--- config.mk ---
export PLATFORM = ihp-sg13g2
export DESIGN_NAME = comparador_serial_izq_der
export DESIGN_NICKNAME = d
export VERILOG_FILES = /design/src/rtl/comparador_serial_izq_der.sv
export SDC_FILE = /design/constraint.sdc
export NUM_CORES = 1
export LEC_CHECK = 0
export BUFFER_PORTS_ARGS = -buffer_cell sg13g2_buf_2
export CORE_MARGIN = 20
export CORE_UTILIZATION = 55
export CTS_BUF_LIST = sg13g2_buf_4 sg13g2_buf_8 sg13g2_buf_16
export DETAILED_ROUTE_END_ITERATION = 10
export PLACE_DENSITY = 0.82
export SLEW_MARGIN = 20
export SYNTH_ARGS = -nofsm -noshare
export SYNTH_HDL_FRONTEND = slang
export SYNTH_SLANG_ARGS = --single-unit
--- constraint.sdc ---
create_clock -name clk -period 1.7 [get_ports clk]
set_input_delay 0.255 -clock clk [delete_from_list [all_inputs] [get_ports clk]]
set_output_delay 0.255 -clock clk [all_outputs]
set_load 0.005 [all_outputs]
--- src/rtl/comparador_serial_izq_der.sv ---
// Serial MSB-first unsigned comparator: one bit per clock, relation absorbing.
// Optional EARLY_EXIT_EN: finish on the edge where the words first differ.
module comparador_serial_izq_der #(
  parameter int N = 8
) (
  input  logic         clk,
  input  logic         rst_n,
  input  logic         start,
  input  logic [N-1:0] a,
  input  logic [N-1:0] b,
  output logic         busy,
  output logic         done,
  output logic         gt,
  output logic         lt,
  output logic         eq
);

  localparam int IW = $clog2(N);

  typedef enum logic [1:0] {
    IDLE,
    SHIFT,
    DONE
  } state_e;

  typedef enum logic [1:0] {
    REL_EQ,
    REL_GT,
    REL_LT
  } rel_e;

  state_e        state_q, state_d;
  rel_e          rel_q, rel_d, rel_n;
  logic [N-1:0]  a_q, a_d;
  logic [N-1:0]  b_q, b_d;
  logic [IW-1:0] idx_q, idx_d;
  logic [2:0]    res_q, res_d;
  logic          fin;

  always_comb begin
    state_d = state_q;
    rel_d   = rel_q;
    a_d     = a_q;
    b_d     = b_q;
    idx_d   = idx_q;
    res_d   = res_q;
    fin     = 1'b0;
    rel_n   = rel_q;
    if (rel_q == REL_EQ) begin
      if (a_q[idx_q] && !b_q[idx_q]) rel_n = REL_GT;
      else if (!a_q[idx_q] && b_q[idx_q]) rel_n = REL_LT;
    end
    unique case (state_q)
      IDLE, DONE: begin
        if (start) begin
          a_d     = a;
          b_d     = b;
          rel_d   = REL_EQ;
          idx_d   = IW'(N - 1);
          state_d = SHIFT;
        end else begin
          state_d = IDLE;
        end
      end
      SHIFT: begin
        rel_d = rel_n;
        fin   = (idx_q == '0);
`ifdef EARLY_EXIT_EN
        if (rel_n != REL_EQ) fin = 1'b1;
`endif
        if (fin) begin
          state_d = DONE;
          res_d   = {rel_n == REL_GT,
                     rel_n == REL_LT,
                     rel_n == REL_EQ};
        end else begin
          idx_d = idx_q - 1'b1;
        end
      end
      default: state_d = IDLE;
    endcase
  end

  always_ff @(posedge clk or negedge rst_n) begin
    if (!rst_n) begin
      state_q <= IDLE;
      rel_q   <= REL_EQ;
      a_q     <= '0;
      b_q     <= '0;
      idx_q   <= '0;
      res_q   <= '0;
    end else begin
      state_q <= state_d;
      rel_q   <= rel_d;
      a_q     <= a_d;
      b_q     <= b_d;
      idx_q   <= idx_d;
      res_q   <= res_d;
    end
  end

  assign busy = (state_q == SHIFT);
  assign done = (state_q == DONE);
  assign gt   = res_q[2];
  assign lt   = res_q[1];
  assign eq   = res_q[0];

endmodule

==> results of run 1 <==
## state kept, by name, indices dropped and copies added (netlist names)
register	cells
a_q	8
b_q	8
idx_q	3
res_q	3
rel_q	2
state_q	2
## power breakdown
| part | total (uW) | internal, uW | switching, uW |
|---|---|---|---|
| combinational | 645 | 399 | 246 |
| clock | 231 | 112 | 119 |
| sequential | 1380 | 1230 | 151 |
| total | 2250 | 1740 | 516 |
## worst max-delay path by stage
stage	endpoint	slack, ps	cells after the start
final	res_q[0]	490	5
after global routing	res_q[0]	440	5
after CTS	res_q[0]	490	5
after detailed placement	res_q[0]	510	5
after global placement	res_q[0]	550	5
after floorplan	res_q[0]	650	6
## area by class of cell
class                   instances  area (um2)  area share (%)
flip-flops and latches         26        1270            52.7
multi-input cells              52         780            32.3
repair buffers                 29         252            10.4
clock buffers                   5        72.6            3.00
inverters                       5        27.2            1.13
clock inverters                 2        10.9           0.450
## worst max-delay path, delay by kind of cell, from the launching register on
kind / cells / cell delay [ps]
DFF: 1 / 330
muxes: 3 / 530
and+or+nand+nor: 2 / 240
## layer usage
layer   part of all wire, %  routed length, um  GRT usage, %  vias up
Metal5                    0                  0             0        -
Metal4                  1.5                 46             0        0
Metal3                   43               1350          6.81       12
Metal2                   56               1760          11.7      310
Metal1                    -                  -             -      396
## logic make-up (layout without fill, tap and decap cells)
group | count (synthesis) | count (layout) | synth area share (%)
buf+inv | 10 | 41 | 5.51
compound gates | 11 | 11 | 4.59
simple gates | 18 | 18 | 8.43
mux | 23 | 23 | 22.9
flops | 26 | 26 | 58.6
## through the flow
step	instances	power [uW]	hold slack (ps)
after floorplan	88	1930	284
after global placement	112	1990	285
after detailed placement	112	2040	298
after CTS	119	2260	244
after global routing	119	2360	233
final	119	2250	249
## cell usage in the layout, fill, tap and decap left out
master,instances
inv_1,7
nor2b_2,1
nor4_2,2
buf_1,6
mux2_1,19
o21ai_1,8
buf_2,23
mux4_1,4
buf_4,5
dfrbpq_1,26
a21oi_1,3
nand2_1,3
nor2_1,5
nor3_1,1
nand2b_2,1
nor2b_1,5
==> results.json, run 1 <==
{
  "viasPerCell": 6.03,
  "r2r_end": "res_q[0]",
  "preCtsSetupSlack_ps": 512,
  "drive_gt1_share_pct": 26.9,
  "antenna_cells": 0,
  "drv_fanout": 0,
  "yosysTopAreaCellShare_pct": 58.6,
  "syn_area_per_cell_um2": 24.7,
  "synth_warnings": 1,
  "grt_max_degree": 9,
  "routedWlPerCell_um": 26.6,
  "p_leak_uw": 0.0859,
  "yosysSeqAreaShare_pct": 58.6,
  "synthToLayoutAreaGrowth_pct": 11.2,
  "synth_top_cell_by_area": "dfrbpq_1",
  "grt_first_pass_wirelength_um": 4950,
  "holdPathEnd": "b_q[3]",
  "clock_latency_ps": 190,
  "grt_overflow": 0,
  "n_tap_cell": 0,
  "netlist_area_mm2": 0.00217,
  "max_freq_mhz": 826,
  "final_net_count": 138,
  "cts.sinks": 26,
  "dp_hpwl_um": 2630,
  "crit_type": "reg2reg",
  "critical-path-max-stage-delay_ps": 330,
  "fp.dieH_um": 103,
  "place_area_mm2": 0.00233,
  "cp_slowest_cell": "dfrbpq_1",
  "critPathLaunch": "idx_q[2]",
  "endpoint_kind": "register",
  "ios": 24,
  "grt_usage_pct": 4.47,
  "cts_max_path_buffers": 2,
  "synth.most_common_cell": "dfrbpq_1",
  "fin_area_mm2": 0.00242,
  "status": "completed",
  "reg2reg_depth": 5,
  "crit_top_cell": "mux2_1",
  "cts-htree-levels": 2,
  "die_area_mm2": 0.0106,
  "core_area_mm2": 0.00354,
  "post-route-period-util_pct": 71.2,
  "fin_util_pct": 68.3,
  "tightest_slew_ps": 261,
  "maxSlewHeadroom_pct": 89.6,
  "setup_ws_ps": 489,
  "first_iter_violations": 27,
  "synthCells": 88,
  "setup_viol": 0,
  "post-route-min-period_ps": 1210,
  "cts_root_buffer": "buf_4",
  "antenna_found_initial": 0,
  "cts.repair.resized": 0,
  "ys_types": 16,
  "drt_pass1_iterations": 4,
  "path_cells": "mux4_1 -> mux2_1 -> nor2b_2 -> nor4_2 -> mux2_1",
  "skew_ps": 2.15,
  "synth_nets": 107,
  "clk_pin_slew_ps": 50,
  "cts_hold_buf": 0,
  "crit_path_start_kind": "register",
  "fin_setup_tns_ps": 0,
  "die-width_um": 103,
  "drv_cap": 0,
  "worstPathMaxFanout": 7,
  "cts_tree": "done",
  "rsz0062_at_grt": "no",
  "routed_wl_um": 3160,
  "hold_depth": 2,
  "port_buffers": 23,
  "r2r-start": "idx_q[2]",
  "p_per_area_mw_per_mm2": 933,
  "ir_worst_vdd_v": 0.00453,
  "synthTopCellsByCount": "dfrbpq_1, mux2_1, o21ai_1",
  "critPathArrivalTime_ps": 1290,
  "final_max_slew_viol_count": 0,
  "cp.required_ps": 1780,
  "start_util_pct": 61.4,
  "hp-class": "in2reg",
  "vias": 718,
  "synthTopCellsByArea": "dfrbpq_1, mux2_1, mux4_1",
  "hp-start": "b[3]",
  "postCtsSetupRepairBufs": 0,
  "fillers": 162,
  "row_count": 15,
  "synth_flop_cell": "dfrbpq_1",
  "grt_pass1_vias": 773,
  "drc_errors": 0,
  "cts_buffers": 5,
  "place_congestion": 0.506,
  "ys_ff_latch": 26,
  "r2r_setup_slack_ps": 490,
  "ant_nets": 0,
  "hold_viol": 0
}
Note: power is estimated with default switching activity, not from simulation.
==> run 2, diff against run 1 <==
Settings changed: CORE_UTILIZATION 55 to 49, PLACE_DENSITY 0.82 to 0.77.
Clock period 1.7 ns to 1 ns, I/O delays scaled along.
==> results.json, run 2 (synthesized netlist as in run 1, its figures left out) <==
{
  "rsz0062_at_grt": "yes",
  "row_count": 16,
  "core_area_mm2": 0.00401,
  "reg_top3": "a_q (8), b_q (8)",
  "cts.sinks": 26,
  "antenna_cells": 0,
  "antenna_found_initial": 0,
  "routed_wl_um": 3440,
  "drive_gt1_share_pct": 30.3,
  "crit_type": "reg2reg",
  "fillers": 190,
  "synthToLayoutAreaGrowth_pct": 17.3,
  "cts_hold_buf": 0,
  "hp-class": "in2reg",
  "drv_cap": 0,
  "multiInputGateArea_um2": 798,
  "critPathArrivalTime_ps": 1180,
  "post-route-period-util_pct": 109,
  "routedWlPerCell_um": 26.1,
  "maxSlewHeadroom_pct": 91.1,
  "grt_overflow": 0,
  "drc_errors": 0,
  "grt_first_pass_wirelength_um": 5260,
  "hold_viol": 0,
  "clk_pin_slew_ps": 50,
  "p_leak_uw": 0.109,
  "final_max_slew_viol_count": 0,
  "viasPerCell": 5.84,
  "place_congestion": 0.513,
  "setup_viol": 5,
  "post-route-min-period_ps": 1090,
  "ir_worst_vdd_v": 0.00709,
  "seq_area_mm2": 0.00128,
  "die-width_um": 107,
  "drv_fanout": 0,
  "max_freq_mhz": 915,
  "drt_pass1_iterations": 3,
  "cts_root_buffer": "buf_4",
  "port_buffers": 23,
  "dp_hpwl_um": 2640,
  "final_cell_mix": "dfrbpq_1, buf_2, mux2_1",
  "skew_ps": 3.26,
  "p_per_area_mw_per_mm2": 1590,
  "violations": "negative setup slack",
  "status": "finished, violations left",
  "first_iter_violations": 25,
  "fp.dieH_um": 107,
  "cts_max_path_buffers": 2,
  "final_net_count": 150,
  "r2r_setup_slack_ps": -90,
  "tightest_slew_ps": 223,
  "ios": 24,
  "cp.required_ps": 1080,
  "n_tap_cell": 0,
  "start_util_pct": 54.3,
  "crit_path_start_kind": "register",
  "die_area_mm2": 0.0114,
  "cts-htree-levels": 2,
  "clock_latency_ps": 200,
  "worstPathMaxFanout": 5,
  "wl_metal2_um": 1890,
  "route.metal3.wl_um": 1520,
  "cts_tree": "done",
  "ant_nets": 0,
  "preCtsSetupSlack_ps": -68.3,
  "endpoint_kind": "register",
  "cts_buffers": 5,
  "grt_pass1_vias": 810,
  "grt_max_degree": 9,
  "fin_setup_tns_ps": -294,
  "grt_usage_pct": 4.60,
  "wl_metal4_um": 27,
  "vias": 771,
  "setup_ws_ps": -92.8
}
run 2: timing repair:
| item | 4_1_cts | 5_1_grt |
|---|---|---|
| pin swaps | 0 | 2 |
| setup buffers | 2 | 2 |
| hold endpoints to repair | 0 | 0 |
| endpoints found under the setup margin | 4 | 6 |
| gates resized for setup | 1 | 3 |
run 2: worst max-delay path: stages, from the launching register on:
cell and delay (ps):
dfrbpq_2 250, mux4_1 250, mux2_1 130, nor2b_2 100
nor4_2 130, mux2_1 120
run 2: final timing paths:
check,depth (start not counted),endpoint,startpoint
max in group asynchronous,2,b_q[4],rst_n
setup / recovery,5,res_q[0],idx_q[2]
hold / removal,2,a_q[1],a[1]
setup reg to reg,5,res_q[0],idx_q[2]
hold reg to reg,2,res_q[1],res_q[1]
min in group asynchronous,1,a_q[1],rst_n
run 2: layer usage:
metal   share of wire (%)  up-vias  GRT usage (%)
Metal4               0.79        0              0
Metal5                  0        -              0
Metal3                 44        6           7.05
Metal2                 55      341           12.0
Metal1                  -      424              -
run 2: area by class of cell:
class                      instances  area share (%)
multi-input combinational         52            31.3
sequential                        26            50.0
timing repair buffer              41            14.1
inverter                           5            1.07
clock buffer                       5            2.85
clock inverter                     3           0.641
run 2: report_power, final:
group,internal [uW],switching (uW),total (uW)
combinational,804,491,1290
clock,194,214,407
sequential,2090,258,2350
run 2: stage by stage:
| step | cells | total power (uW) | instance area, um2 | hold WS, ps | util [%] |
|---|---|---|---|---|---|
| after floorplan | 88 | 3280 | 2180 | 247 | - |
| after global placement | 120 | 3480 | 2410 | 289 | 60.2 |
| after detailed placement | 120 | 3530 | 2410 | 291 | 60.2 |
| after CTS | 130 | 3990 | 2520 | 134 | 62.9 |
| after global routing | 132 | 4260 | 2550 | 130 | 63.6 |
| final | 132 | 4050 | 2550 | 139 | 63.6 |
